**src/rtl/ifetch_pkg.sv**
```systemverilog
// ----------------------------------------------------------------------------
// ifetch_pkg
// Shared constants for the instruction-fetch sequencer:
//   ADDR_W / DATA_W   - address and instruction word widths
//   S_RUN/S_HALT/S_FAULT - fetch FSM state encodings (state_t)
//   NOP_WORD_DEF      - default bubble instruction for an empty IF/ID slot
// ----------------------------------------------------------------------------
package ifetch_pkg;

    localparam int unsigned ADDR_W = 32;
    localparam int unsigned DATA_W = 32;

    typedef logic [1:0] state_t;

    localparam state_t S_RUN   = 2'd0;
    localparam state_t S_HALT  = 2'd1;
    localparam state_t S_FAULT = 2'd2;

    localparam logic [DATA_W-1:0] NOP_WORD_DEF = 32'h0000_0000;

    // A byte address is fetchable when it lies inside the word-addressed memory.
    function automatic logic addr_in_range(input logic [ADDR_W-1:0] addr,
                                           input logic [ADDR_W-1:0] limit);
        return (addr < limit);
    endfunction

endpackage

```
**src/rtl/instr_fetch_ctrl_ifid_reg.sv**
```systemverilog
// ----------------------------------------------------------------------------
// ifid_reg
// IF/ID pipeline register. Priority: reset > flush > load > hold.
//   i_clk, i_rst      - clock, asynchronous active-high reset
//   i_load            - capture i_instr / i_pc as a valid instruction
//   i_flush           - invalidate the slot (instr becomes NOP_WORD, pc held)
//   i_instr, i_pc     - instruction word and its byte address
//   o_valid, o_instr, o_pc, o_pc_plus4 - registered slot contents
// ----------------------------------------------------------------------------
module ifid_reg
    import ifetch_pkg::*;
#(
    parameter logic [DATA_W-1:0] NOP_WORD = NOP_WORD_DEF
) (
    input  logic              i_clk,
    input  logic              i_rst,
    input  logic              i_load,
    input  logic              i_flush,
    input  logic [DATA_W-1:0] i_instr,
    input  logic [ADDR_W-1:0] i_pc,
    output logic              o_valid,
    output logic [DATA_W-1:0] o_instr,
    output logic [ADDR_W-1:0] o_pc,
    output logic [ADDR_W-1:0] o_pc_plus4
);

    logic              r_valid;
    logic [DATA_W-1:0] r_instr;
    logic [ADDR_W-1:0] r_pc;

    always_ff @(posedge i_clk or posedge i_rst) begin
        if (i_rst) begin
            r_valid <= 1'b0;
            r_instr <= NOP_WORD;
            r_pc    <= '0;
        end else if (i_flush) begin
            r_valid <= 1'b0;
            r_instr <= NOP_WORD;
        end else if (i_load) begin
            r_valid <= 1'b1;
            r_instr <= i_instr;
            r_pc    <= i_pc;
        end
    end

    assign o_valid    = r_valid;
    assign o_instr    = r_instr;
    assign o_pc       = r_pc;
    assign o_pc_plus4 = r_pc + 32'd4;

endmodule

```
**src/rtl/instr_fetch_ctrl.sv**
```systemverilog
// ----------------------------------------------------------------------------
// instr_fetch_ctrl
// Instruction-fetch sequencer: owns the PC, addresses a combinational-read
// instruction memory and fills the IF/ID register. Handles stalls,
// redirects, halt/resume and sticky faults (misaligned redirect or
// out-of-range fetch).
//   Clk, Reset        - clock, asynchronous active-high reset
//   imem_addr         - byte address to memory (straight from PC register)
//   imem_instr        - instruction returned in the same cycle
//   stall             - hold PC, IF/ID and count
//   redirect_valid/_target - branch/jump redirect (wins over stall)
//   halt_req, resume  - stop / restart fetching
//   if_valid, if_instr, if_pc, if_pc_plus4 - IF/ID contents
//   halted, fault     - state flags
//   fetch_count       - instructions captured into IF/ID (wraps)
// ----------------------------------------------------------------------------
module instr_fetch_ctrl
    import ifetch_pkg::*;
#(
    parameter int unsigned       IMEM_DEPTH = 128,
    parameter logic [ADDR_W-1:0] RESET_PC   = 32'h0000_0000,
    parameter logic [DATA_W-1:0] NOP_WORD   = NOP_WORD_DEF
) (
    input  logic              Clk,
    input  logic              Reset,
    output logic [ADDR_W-1:0] imem_addr,
    input  logic [DATA_W-1:0] imem_instr,
    input  logic              stall,
    input  logic              redirect_valid,
    input  logic [ADDR_W-1:0] redirect_target,
    input  logic              halt_req,
    input  logic              resume,
    output logic              if_valid,
    output logic [DATA_W-1:0] if_instr,
    output logic [ADDR_W-1:0] if_pc,
    output logic [ADDR_W-1:0] if_pc_plus4,
    output logic              halted,
    output logic              fault,
    output logic [31:0]       fetch_count
);

    localparam logic [ADDR_W-1:0] PC_LIMIT = ADDR_W'(IMEM_DEPTH * 4);

    state_t            r_state;
    logic [ADDR_W-1:0] r_pc;
    logic [31:0]       r_fetch_count;

    state_t            w_next_state;
    logic [ADDR_W-1:0] w_next_pc;
    logic              w_load;
    logic              w_flush;
    logic              w_misaligned;

    assign w_misaligned = (redirect_target[1:0] != 2'b00);

    // Priority: FAULT hold > redirect > halt_req > stall > fetch.
    always_comb begin
        w_next_state = r_state;
        w_next_pc    = r_pc;
        w_load       = 1'b0;
        w_flush      = 1'b0;
        case (r_state)
            S_RUN: begin
                if (redirect_valid) begin
                    w_next_pc = redirect_target;
                    w_flush   = 1'b1;
                    if (w_misaligned) w_next_state = S_FAULT;
                end else if (halt_req) begin
                    w_next_state = S_HALT;
                    w_flush      = 1'b1;
                end else if (!stall) begin
                    if (addr_in_range(r_pc, PC_LIMIT)) begin
                        w_next_pc = r_pc + 32'd4;
                        w_load    = 1'b1;
                    end else begin
                        w_next_state = S_FAULT;
                        w_flush      = 1'b1;
                    end
                end
            end
            S_HALT: begin
                // A redirect while halted only moves the PC; resume that
                // same cycle is outranked and the block stays halted.
                if (redirect_valid) begin
                    w_next_pc = redirect_target;
                    w_flush   = 1'b1;
                    if (w_misaligned) w_next_state = S_FAULT;
                end else if (resume) begin
                    w_next_state = S_RUN;
                end
            end
            default: begin
                // FAULT (and the unused encoding) freeze everything.
            end
        endcase
    end

    always_ff @(posedge Clk or posedge Reset) begin
        if (Reset) begin
            r_state       <= S_RUN;
            r_pc          <= RESET_PC;
            r_fetch_count <= '0;
        end else begin
            r_state <= w_next_state;
            r_pc    <= w_next_pc;
            if (w_load) r_fetch_count <= r_fetch_count + 32'd1;
        end
    end

    ifid_reg #(
        .NOP_WORD (NOP_WORD)
    ) u_ifid (
        .i_clk      (Clk),
        .i_rst      (Reset),
        .i_load     (w_load),
        .i_flush    (w_flush),
        .i_instr    (imem_instr),
        .i_pc       (r_pc),
        .o_valid    (if_valid),
        .o_instr    (if_instr),
        .o_pc       (if_pc),
        .o_pc_plus4 (if_pc_plus4)
    );

    assign imem_addr   = r_pc;
    assign halted      = (r_state == S_HALT);
    assign fault       = (r_state == S_FAULT);
    assign fetch_count = r_fetch_count;

endmodule

```
**config.mk**
```make
export PLATFORM = ihp-sg13g2
export DESIGN_NAME = instr_fetch_ctrl
export DESIGN_NICKNAME = d
export VERILOG_FILES = /design/src/rtl/ifetch_pkg.sv /design/src/rtl/instr_fetch_ctrl_ifid_reg.sv /design/src/rtl/instr_fetch_ctrl.sv
export SDC_FILE = /design/constraint.sdc
export NUM_CORES = 1
export LEC_CHECK = 0
export BUFFER_PORTS_ARGS = -buffer_cell sg13g2_buf_2
export CORE_MARGIN = 20
export CORE_UTILIZATION = 51
export CTS_CLUSTER_DIAMETER = 80
export DETAILED_ROUTE_END_ITERATION = 16
export PLACE_DENSITY = 0.78
export SLEW_MARGIN = 10
export SYNTH_ARGS = -nofsm -noshare
export SYNTH_HDL_FRONTEND = slang
export SYNTH_SLANG_ARGS = --single-unit
```
**constraint.sdc**
```tcl
create_clock -name Clk -period 3.5 [get_ports Clk]
set_input_delay 0.525 -clock Clk [delete_from_list [all_inputs] [get_ports Clk]]
set_output_delay 0.525 -clock Clk [all_outputs]
set_load 0.05 [all_outputs]
```
After elaboration in Yosys (flattened, before gate mapping)

Cells that the tools add are included.

Output and inout port bits: 163
Register bits: 131
Input port bits: 70

$add $sub $neg: 3
Mux-type cells: 29
Equal/unequal tests: 9
Bitwise operators: 1
$lt $le $gt $ge: 1
Reduce and logical (&&, ||, !) cells: 7

Operators by type and width:

| cell                                                 | number |
|---|---|
| 2-to-1 mux 32 bit                                    | 7 |
| adder 32 x 3 -> 32 bit, second input constant        | 2 |
| one-hot mux 32 bit (2 select lines)                  | 1 |
| adder 32 x 1 -> 32 bit, second input constant        | 1 |
| < comparator 32 x 10 -> 1 bit, second input constant | 1 |
| 2-to-1 mux 2 bit                                     | 7 |
| 2-to-1 mux 1 bit                                     | 12 |
| != test 3 bit, second input constant                 | 4 |
| != test 4 bit, second input constant                 | 2 |
| nonzero test 2 bit                                   | 3 |
| AND reduction 5 bit                                  | 1 |
| one-hot mux 2 bit (2 select lines)                   | 1 |
| AND reduction 4 bit                                  | 1 |
| == test 2 x 1 -> 1 bit, second input constant        | 1 |
| == test 2 bit, second input constant                 | 1 |
| zero test 2 bit                                      | 1 |
| != test 2 bit, second input constant                 | 1 |
| one-hot mux 1 bit (2 select lines)                   | 1 |
| AND reduction 2 bit                                  | 1 |
| NOT 1 bit                                            | 1 |

Depth between registers and ports, before layout

Gate-level depths: netlist of run 1.

Word-level depth: 8
Depth in mapped cells: 9
Gate-level depth less buffers: 6

By module

Synthesis of run 1 repeated with hierarchy kept, for this count alone.

Cell total of the unflattened synthesis: 634
Area, all modules: 11,900.1 um^2

By module, submodules not included:

| module           | sequential area each (um^2) | cells each | area each (um^2) | times used |
|---|---|---|---|---|
| instr_fetch_ctrl | 3,233.3                     | 341        | 6,288.2          | 1 |
| ifid_reg         | 3,184.3                     | 293        | 5,611.9          | 1 |

Least setup slack after synthesis of run 1

OpenSTA, ideal clock, no wires.

Kind: register to output
Start point: register u_ifid.r_pc[3] (netlist: u_ifid.o_pc[3])
End point: output if_pc_plus4[25]
Required time: 2.975 ns
Setup slack: 1.332 ns
Cell stages (with the launch flop): 8
Arrival time: 1.643 ns
Path through: dfrbpq_1 and4_1 and3_1 buf_2 nand3_1 nor2_2 nand4_1 xnor2_1

Longest elaborated chain between the ends: 1

RTL lines:

| what                   | line                            | text |
|---|---|---|
| from (decl)            | instr_fetch_ctrl_ifid_reg.sv:29 | `logic [ADDR_W-1:0] r_pc;` |
| from (signal assigned) | instr_fetch_ctrl_ifid_reg.sv:42 | `r_pc <= i_pc;` |
| adder 32 x 3 -> 32 bit | instr_fetch_ctrl_ifid_reg.sv:49 | `assign o_pc_plus4 = r_pc + 32'd4;` |
| to (decl)              | instr_fetch_ctrl.sv:36          | `output logic [ADDR_W-1:0] if_pc_plus4,` |

Every way passes these cells.

Worst setup path in the final report of run 1

Ends and elaborated chain as after synthesis.

==> key figures, run 1 <==
Status
  • Outcome: complete, but fails checks
  • Failing checks: max-fanout violations

Synthesis
  • Synth top area cells: dfrbpq_1 58%, xnor2_1 5.9%, a22oi_1 3.7%
  • YS warnings: 1
  • Syn_area_per_cell: 18.9 um2
  • Largest family of logic cells by synthesized area: simple AND/OR/NAND/NOR gates
  • Most common cell in the synthesized netlist: dfrbpq_1
  • Syn Nets: 651
  • Post-synth top area cell: dfrbpq_1
  • Xor/xnor cell area share of the yosys netlist: 0.0805
  • Cells after synthesis: 581
  • Post-synthesis compound-gate area fraction: 0.0824
  • Synthesis-stage register bit count: 131
  • Top cells by count, synth: 131 x dfrbpq_1, 54 x inv_1, 45 x xnor2_1, 38 x a22oi_1, 31 x nand2_1
  • Unique cell type count in the Yosys netlist: 29
  • Ys flop type: dfrbpq_1
  • Post-synthesis mux area share: 0.0330
  • Part of the Yosys area used for sequential elements: 0.584
  • Cell area after synthesis: 11000 um2
  • Post-synth top area share: 0.584
  • Simple-gate portion of the synthesized area: 0.165

Global routing
  • Initial antenna violation count: 0
  • GRT Overall Usage: 0.0972
  • Vias in the first global route: 5387
  • Gr ovfl total: 0
  • First-pass GRT wire length: 38.5 mm
  • Largest net degree at the start of global routing: 17

Final layout
  • # diodes: 0
  • Fillers: 933
  • Area grow syn2layout: 33.1%
  • Nets: 943
  • Cell area after layout: 14600 um2
  • Proportion of layout cells with a drive suffix above 1: 0.336
  • Final design utilization: 0.696

Placement
  • RD Place Congestion: 0.567
  • Port bufs: 232
  • DP HPWL: 20.6 mm
  • Placed Area: 13100 um2

Floorplan
  • Tapcell count: 0
  • Chip Width: 187 um
  • Core area: 21000 um2
  • Die ar.: 34900 um2
  • Die Y: 187 um
  • Row cnt: 38
  • Ports: 233
  • Initial Utilization: 0.523

STA
  • Final Cycle Share: 0.690
  • Setup TNS: 0 ns
  • Endpoints failing setup: 0
  • Worst rel slew slack: 0.809
  • Clk_skew: 0.00878 ns
  • Slew @ Worst Pin: 0.479 ns
  • Final hold violation count: 0
  • Post-route minimum period: 2.41 ns
  • Unrepaired setup endpoints after global routing: no
  • Final slew viol count: 0
  • Pins over their fanout limit: 1
  • Peak Freq: 0.414 GHz
  • Hold Slack: 0.278 ns

Critical path
  • Startpoint types: flip-flop
  • Setup crit end kind: output pin
  • Slowest CP cell: dfrbpq_1
  • CP cell instances: and4_1, and3_1, nand3_1, nor2_2, nand4_1, xnor2_1, buf_2
  • Critical Path AT: 1.89 ns
  • Largest delay share family, worst path: simple AND/OR/NAND/NOR gates
  • Crit path buf inv count: 1
  • Critical Path RT: 2.97 ns
  • Critical path fanouts, max: 8
  • Crit-path max cell delay: 0.25 ns
  • Worst r2r src: imem_addr[10]$_DFFE_PP0P_
  • Critical Path Start: u_ifid.o_pc[3]$_DFFE_PP0P_
  • WS Path Type: flip-flop to output pin

Drt
  • Via count: 5149
  • Vias/cell: 5.89
  • DRC violation total after the first TritonRoute iteration: 334
  • DRC violations left: 0
  • Drt total wl: 25.9 mm
  • Uppermost layer routed: Metal4
  • Metal2 wire length: 13.8 mm
  • Metal3 WL: 11.6 mm
  • Final ANT Viol Nets: 0
  • Wire length on Metal4: 400 um
  • First-pass DRT Iterations: 6
  • Post-DR wirelength/cell: 29.6 um

Clock tree
  • TritonCTS Buffers: 49
  • Root Buffer: buf_8
  • Clk slew on worst S/H paths: 0.02 ns
  • Clock Sinks: 131
  • Clock buffer depth: 3
  • # hold bufs at CTS: 0
  • Post-CTS setup buffer count: 0
  • Cts repair resizes: 0
  • CTS tree: done
  • Clk Latency, worst-skew pair: 0.36 ns
  • H-tree depth: 5

Power and ir drop
  • Total chip power: 0.00406 W
  • Pwr Density: 277 nW/um2
  • Leak: 521 nW
  • Worst vdd ir: 6.47 mV

Worst hold path
  • Hold Crit Class: flip-flop to flip-flop
  • Worst hold start: fetch_count[31]$_DFFE_PP0P_

Job
  • Maximum Capacitance Violations: 0
power by group:
| part | internal, W | switching [W] |
|---|---|---|
| Combinational | 0.0000466 | 0.0000816 |
| Sequential | 0.00203 | 0.0000174 |
| Clock | 0.00135 | 0.000533 |
| Total | 0.00343 | 0.000632 |
state kept, by name, indices dropped and copies added (netlist names):
register and cells:
imem_addr 32, u_ifid.o_pc 32, fetch_count 32, u_ifid.o_valid 1, u_ifid.o_instr 32, r_state 2
path summary, 6_finish.rpt:
path | to | slack (ns) | cells past startpoint
hold reg to reg | fetch_count[31]$_DFFE_PP0P_ | 0.28 | 1
setup / recovery | if_pc_plus4[25] | 1.09 | 7
hold / removal | fetch_count[31]$_DFFE_PP0P_ | 0.28 | 1
max in group asynchronous | u_ifid.o_instr[14]$_DFFE_PP0P_ | 2.09 | 6
min in group asynchronous | u_ifid.o_pc[31]$_DFFE_PP0P_ | 0.58 | 3
setup reg to reg | u_ifid.o_pc[3]$_DFFE_PP0P_ | 1.56 | 7
routing by layer:
layer,GRT usage,vias up
Metal3,0.154,97
Metal1,-,2663
Metal5,0,-
Metal2,0.244,2389
Metal4,0.000520,0
cell families (layout without fill, tap and decap cells):
group,after synthesis,in the layout
buf+inv,91,384
flops,131,131
xor+xnor,61,61
mux,20,20
compound gates,90,90
simple gates,188,188
per-stage QoR:
step / worst slack [ns] / instances
after detailed placement: 1.25 / 822
after global placement: 1.32 / 822
final: 1.09 / 874
after CTS: 1.07 / 874
after global routing: 0.915 / 874
after floorplan: 0.528 / 581
cells in the final DEF (no fill, tap or decap):
cell | Yosys | layout
buf_2 | 16 | 232
dfrbpq_1 | 131 | 131
inv_1 | 54 | 57
buf_1 | 18 | 46
xnor2_1 | 45 | 45
a22oi_1 | 38 | 38
buf_8 | 0 | 33
nand2_1 | 31 | 31
o21ai_1 | 29 | 29
nand3_1 | 27 | 27
nor2_1 | 25 | 25
nor2b_1 | 25 | 25
mux2_1 | 20 | 20
a21oi_1 | 17 | 17
nand4_1 | 16 | 16
xor2_1 | 16 | 16
buf_16 | 0 | 16
nor3_1 | 10 | 10
and3_1 | 8 | 8
and2_1 | 7 | 7
nand2b_1 | 7 | 7
nor4_2 | 6 | 6
nor2_2 | 6 | 6
or2_1 | 6 | 6
a21o_1 | 6 | 6
and4_1 | 5 | 5
nor4_1 | 4 | 4
or4_1 | 3 | 3
nand3b_1 | 1 | 1
nor3_2 | 1 | 1
final cells by class:
class                           instances  area [um2]  share of cell area
Timing Repair Buffer                  278        2440               0.167
Sequential cell                       131        6420               0.438
Clock inverter                          3        16.3             0.00112
Inverter                               54         294              0.0201
Clock buffer                           49        1500               0.103
Multi-Input combinational cell        359        3970               0.271
Note: power is estimated with default switching activity, not from simulation.
==> run 2, diff against run 1 <==
clock period = 2.3 ns   (was 3.5 ns; I/O delays follow)
==> key figures, run 2 (synthesis gave the netlist of run 1 again) <==
STA
  • Peak Freq: 0.460 GHz
  • Worst rel slew slack: 0.794 (-0.0150)
  • Unrepaired setup endpoints after global routing: no
  • Setup TNS: 0 ns (unchanged)
  • Final slew viol count: 0 (unchanged)
  • Slew @ Worst Pin: 0.517 ns (+0.0375 ns)
  • Final Cycle Share: 0.944
  • Setup ws final: 0.128 ns (-0.959 ns)
  • Endpoints failing setup: 0 (unchanged)
  • Pins over their fanout limit: 1 (unchanged)
  • Clk_skew: 0.00637 ns (-0.00242 ns)
  • Post-route minimum period: 2.17 ns
  • Final hold violation count: 0 (unchanged)

Clock tree
  • Post-CTS setup buffer count: 0 (unchanged)
  • CTS tree: done
  • # hold bufs at CTS: 0 (unchanged)
  • Clk slew on worst S/H paths: 0.03 ns (about the same)
  • H-tree depth: 5 (unchanged)
  • Clk Latency, worst-skew pair: 0.36 ns (about the same)
  • Root Buffer: buf_8
  • Clock Sinks: 131 (unchanged)
  • TritonCTS Buffers: 49 (unchanged)
  • Cts repair resizes: 0 (unchanged)
  • Clock buffer depth: 3 (unchanged)

Floorplan
  • Ports: 233 (unchanged)
  • Core area: 21000 um2 (unchanged)
  • Die ar.: 34900 um2 (unchanged)
  • Tapcell count: 0 (unchanged)
  • Initial Utilization: 0.523 (unchanged)
  • Chip Width: 187 um (unchanged)
  • Row cnt: 38 (unchanged)
  • Die Y: 187 um (unchanged)

Final layout
  • Proportion of layout cells with a drive suffix above 1: 0.342 (+0.00527)
  • # diodes: 0 (unchanged)
  • Most frequent cells in the layout: 237 x buf_2, 131 x dfrbpq_1, 56 x inv_1
  • Commonest non-fill, non-tap cell in the layout: buf_2
  • Final design utilization: 0.699 (+0.00328)
  • Nets: 950 (+0.74%)
  • Area grow syn2layout: 33.7%

Worst hold path
  • Hold Crit Class: primary input to flip-flop
  • Worst Hold Depth: 3 (+2)

Drt
  • DRC violation total after the first TritonRoute iteration: 350 (+4.8%)
  • Final ANT Viol Nets: 0 (unchanged)
  • Post-DR wirelength/cell: 29.5 um (-0.37%)
  • Drt total wl: 26.0 mm (+0.43%)
  • First-pass DRT Iterations: 4 (-2)
  • Vias/cell: 5.95 (+1.0%)
  • DRC violations left: 0 (unchanged)
  • Via count: 5243 (+1.8%)

Critical path
  • Critical Path RT: 1.96 ns (-1.01 ns)
  • Slowest CP cell: dfrbpq_1
  • CP cell instances: and4_1, and3_1, nand3_1, buf_4, nor2_2, nand4_1, xnor2_1, buf_2
  • Largest delay share family, worst path: simple AND/OR/NAND/NOR gates
  • WS Path Type: flip-flop to output pin
  • Crit-path max cell delay: 0.24 ns (about the same)
  • WP depth: 8 (+1)
  • Setup crit end kind: output pin
  • Reg2Reg Depth: 8 (+1)
  • Crit path buf inv count: 2 (+1)
  • Startpoint types: flip-flop
  • Critical path fanouts, max: 8 (unchanged)
  • Critical Path AT: 1.83 ns (-0.06 ns)

Placement
  • DP HPWL: 20.7 mm (+0.57%)
  • DP Worst Slack: 0.440 ns (-0.813 ns)
  • RD Place Congestion: 0.570 (+0.53%)
  • Port bufs: 232 (unchanged)

Power and ir drop
  • Leak: 519 nW (-0.27%)
  • Worst vdd ir: 5.07 mV (-22%)
  • Pwr Density: 420 nW/um2 (+51%)

Global routing
  • Vias in the first global route: 5444 (+1.1%)
  • Gr ovfl total: 0 (unchanged)
  • Metal3 usage: 0.153 (-0.000708)
  • First-pass GRT wire length: 38.8 mm (+0.94%)
  • GRT Overall Usage: 0.0971 (-0.000114)
  • Metal2 Track Usage GR: 0.244 (about the same)
  • Initial antenna violation count: 0 (unchanged)
  • Metal4 Track Usage GR: 0.00104 (+0.000520)
  • Gr busiest metal: Metal2
  • Largest net degree at the start of global routing: 17 (unchanged)

Job
  • Maximum Capacitance Violations: 0 (unchanged)

Status
  • Failing checks: max-fanout violations
  • Outcome: complete, but fails checks
run 2: worst paths after layout:
kind / slack (ns) / end / start
max in group asynchronous: 1.37 / u_ifid.o_instr[11]$_DFFE_PP0P_ / Reset
worst min-delay path: 0.17 / imem_addr[20]$_DFFE_PP0P_ / redirect_target[20]
min in group asynchronous: 0.26 / u_ifid.o_pc[1]$_DFFE_PP0P_ / Reset
worst max-delay path: 0.13 / if_pc_plus4[25] / u_ifid.o_pc[3]$_DFFE_PP0P_
worst max register to register: 0.54 / imem_addr[4]$_DFFE_PP0P_ / imem_addr[10]$_DFFE_PP0P_
worst min register to register: 0.28 / fetch_count[31]$_DFFE_PP0P_ / fetch_count[31]$_DFFE_PP0P_
run 2: per-stage QoR:
step                total power, W  cell area (um2)  instances  hold WS [ns]
floorplan                  0.00324            11000        581         0.342
global placement           0.00333            13100        825         0.271
detailed placement         0.00333            13200        827         0.274
CTS                        0.00620            14700        879         0.154
global route               0.00633            14700        881         0.156
finish                     0.00617            14700        881         0.166
run 2: power by group:
group          switching, W  internal, W
Combinational      0.000125    0.0000720
Sequential        0.0000244      0.00309
Clock              0.000805      0.00206
run 2: tightest hold or removal path: cells and delay by family:
kind	cells	cell delay, ns
AND/OR/NAND/NOR	1	0.04
AO/OA/AOI/OAI	1	0.04
buffers and inverters	1	0.06
run 2: final cells by class:
type                    count  area (um2)
repair buffers            285        2510
fillers                   930        6320
multi-input cells         359        3970
clock inverters             3        16.3
clock buffers              49        1500
inverters                  54         296
flip-flops and latches    131        6420
run 2: metal layers:
| metal | wire length (um) | share of wire |
|---|---|---|
| Metal2 | 13300 | 0.51 |
| Metal4 | 825 | 0.032 |
| Metal5 | 11 | 0.00042 |
| Metal3 | 11800 | 0.45 |
==> run 3, diff against run 2 <==
CORE_UTILIZATION = 52   (was 51)
SYNTH_HIERARCHICAL = 1   (was default)
==> key figures, run 3 <==
Status
  • Outcome: complete, but fails checks
  • Failing checks: max-fanout violations

STA
  • Hold Slack: 0.151 ns (-0.0145 ns)
  • Pins over their fanout limit: 1 (unchanged)
  • Final hold violation count: 0 (unchanged)
  • Slew @ Worst Pin: 0.467 ns (-0.0493 ns)
  • Post-route minimum period: 2.13 ns (-0.0379 ns)
  • Endpoints failing setup: 0 (unchanged)
  • Final Cycle Share: 0.928 (-0.0165)
  • Final slew viol count: 0 (unchanged)
  • Unrepaired setup endpoints after global routing: no
  • Peak Freq: 0.469 GHz (+1.8%)
  • Worst rel slew slack: 0.814 (+0.0197)
  • Clk_skew: 0.00518 ns (-0.00118 ns)
  • Setup TNS: 0 ns (unchanged)

Synthesis
  • Cell area after synthesis: 11900 um2 (+8.2%)
  • Unique cell type count in the Yosys netlist: 31 (+6.9%)
  • Synth top area cells: dfrbpq_1 54%, mux2_1 6.1%, nand2_1 4.1%
  • Syn_area_per_cell: 18.8 um2 (-0.83%)
  • YS warnings: 4 (+3)
  • Synthesis-stage register bit count: 131 (unchanged)
  • Post-synth top area share: 0.539 (-0.0444)
  • Ys flop type: dfrbpq_1
  • Part of the Yosys area used for sequential elements: 0.539 (-0.0444)
  • Most common cell in the synthesized netlist: dfrbpq_1
  • Syn Nets: 704 (+8.1%)
  • Top cells by count, synth: 131 x dfrbpq_1, 68 x nand2_1, 44 x nand2b_1, 40 x mux2_1, 39 x a21oi_1
  • Post-synth top area cell: dfrbpq_1
  • Cells after synthesis: 634 (+9.1%)

Power and ir drop
  • Int Power: 0.00584 W (+12%)
  • Leak: 527 nW (+1.5%)
  • Switching Share: 0.244 (+0.0889)
  • Total chip power: 0.00772 W (+25%)
  • Worst vdd ir: 5.33 mV (+5.3%)
  • Reported net switching power: 0.00188 W (+97%)
  • Combinational share of power: 0.148 (+0.116)
  • Pwr Density: 493 nW/um2 (+17%)
  • Power share of the clock group: 0.376 (-0.088)
  • Sequential share of power: 0.476 (-0.028)

Clock tree
  • CTS tree: done
  • Clk slew on worst S/H paths: 0.03 ns (about the same)
  • TritonCTS Buffers: 49 (unchanged)
  • # hold bufs at CTS: 0 (unchanged)
  • Root Buffer: buf_8
  • Clock buffer depth: 3 (unchanged)
  • Clk Latency, worst-skew pair: 0.36 ns (about the same)
  • Clock Sinks: 131 (unchanged)
  • Cts repair resizes: 0 (unchanged)
  • H-tree depth: 5 (unchanged)

Global routing
  • GRT Overall Usage: 0.106 (+0.00879)
  • First-pass GRT wire length: 44.2 mm (+14%)
  • Vias in the first global route: 5953 (+9.3%)
  • Initial antenna violation count: 0 (unchanged)
  • Largest net degree at the start of global routing: 17 (unchanged)
  • Gr ovfl total: 0 (unchanged)

Critical path
  • WS Path Type: flip-flop to output pin
  • Setup crit end kind: output pin
  • Critical path fanouts, max: 6 (-2)
  • Critical Path RT: 1.96 ns (about the same)
  • Startpoint types: flip-flop
  • Critical Path AT: 1.79 ns (-0.04 ns)

Drt
  • DRC violations left: 0 (unchanged)
  • First-pass DRT Iterations: 5 (+1)
  • DRC violation total after the first TritonRoute iteration: 353 (+0.86%)
  • Drt total wl: 29.2 mm (+12%)
  • Post-DR wirelength/cell: 30.8 um (+4.4%)
  • Vias/cell: 6.14 (+3.2%)
  • Via count: 5830 (+11%)
  • Final ANT Viol Nets: 0 (unchanged)

Placement
  • Port bufs: 232 (unchanged)
  • RD Place Congestion: 0.573 (+0.40%)
  • DP HPWL: 23.1 mm (+11%)

Floorplan
  • Tapcell count: 0 (unchanged)
  • Initial Utilization: 0.536 (+0.0127)
  • Ports: 233 (unchanged)
  • Chip Width: 191 um (+2.4%)
  • Row cnt: 39 (+2.6%)
  • Die Y: 191 um (+2.4%)
  • Core area: 22200 um2 (+5.7%)
  • Die ar.: 36600 um2 (+4.8%)

Final layout
  • Most frequent cells in the layout: 234 x buf_2, 131 x dfrbpq_1, 68 x nand2_1
  • Area grow syn2layout: 31.5%
  • Commonest non-fill, non-tap cell in the layout: buf_2
  • Proportion of layout cells with a drive suffix above 1: 0.330 (-0.0118)
  • Nets: 1018 (+7.2%)
  • # diodes: 0 (unchanged)

Worst hold path
  • Hold Crit Class: primary input to flip-flop

Job
  • Maximum Capacitance Violations: 0 (unchanged)
[run 3: cell types whose count changed after synthesis, sizes merged, moves of 13 or more]
cell and change:
mux2 +21, a21oi +22, nor2b -19, nand2b +37
nand2 +37, xor2 +13, inv -26, a22oi -24
xnor2 -13
[run 3: per-layer routing]
| metal | vias to the layer above | global-route usage | wire length, um |
|---|---|---|---|
| Metal5 | - | 0 | 6 |
| Metal4 | 2 | 0.00246 | 997 |
| Metal3 | 173 | 0.153 | 12000 |
| Metal2 | 2716 | 0.284 | 16200 |
| Metal1 | 2939 | - | - |
[run 3: kinds of logic after synthesis]
kind of cell	synth area share
simple gates	0.209
compound gates	0.0710
buf+inv	0.0435
flops	0.539
mux	0.0627
xor+xnor	0.0744
[run 3: per-stage QoR]
step,utilization,setup WS [ns],std cells,area (um2)
after floorplan,-,0.386,634,11900
after global placement,0.636,0.495,896,14100
after detailed placement,0.636,0.368,896,14100
after CTS,0.704,0.151,949,15700
after global routing,0.704,0.0257,949,15700
final,0.704,0.166,949,15700
[run 3: final cells by class]
type,count,area (um2)
clock buffer,49,1500
clock inverter,3,16.3
fill,1023,6570
inverter,28,152
multi-input combinational,441,4970
sequential,131,6420
timing repair buffer,297,2600
[run 3: critical path, stage by stage (launching register included)]
cell      delay (ns)
dfrbpq_1        0.23
nand4_1         0.22
buf_1           0.17
nor4_1          0.37
nand2_1         0.17
xnor2_1         0.12
buf_2           0.15
[run 3: final timing paths]
kind	cells past startpoint	slack (ns)	start	endpoint
setup / recovery	6	0.17	u_ifid/o_pc[2]$_DFFE_PP0P_	if_pc_plus4[16]
hold / removal	3	0.15	imem_instr[18]	u_ifid/o_instr[18]$_DFFE_PP0P_
setup reg to reg	8	0.39	imem_addr[14]$_DFFE_PP0P_	u_ifid/o_instr[16]$_DFFE_PP0P_
hold reg to reg	1	0.29	fetch_count[5]$_DFFE_PP0P_	fetch_count[5]$_DFFE_PP0P_
max in group asynchronous	4	1.49	Reset	fetch_count[9]$_DFFE_PP0P_
min in group asynchronous	2	0.28	Reset	u_ifid/o_pc[1]$_DFFE_PP0P_
[run 3: timing repair]
action	4_1_cts	5_1_grt
hold endpoints to repair	0	0
setup buffers	1	0
endpoints found under the setup margin	5	0
[run 3: power by group through the flow]
| stage | Clock [W] | Sequential (W) | Combinational, W |
|---|---|---|---|
| 4_1_cts | 0.00292 | 0.00367 | 0.00115 |
| 2_1_floorplan | 0 | 0.00404 | 0.000344 |
| 6_report | 0.00290 | 0.00368 | 0.00114 |
| 5_1_grt | 0.00304 | 0.00371 | 0.00122 |
| 3_3_place_gp | 0 | 0.00368 | 0.00112 |
| 3_5_place_dp | 0 | 0.00369 | 0.00114 |
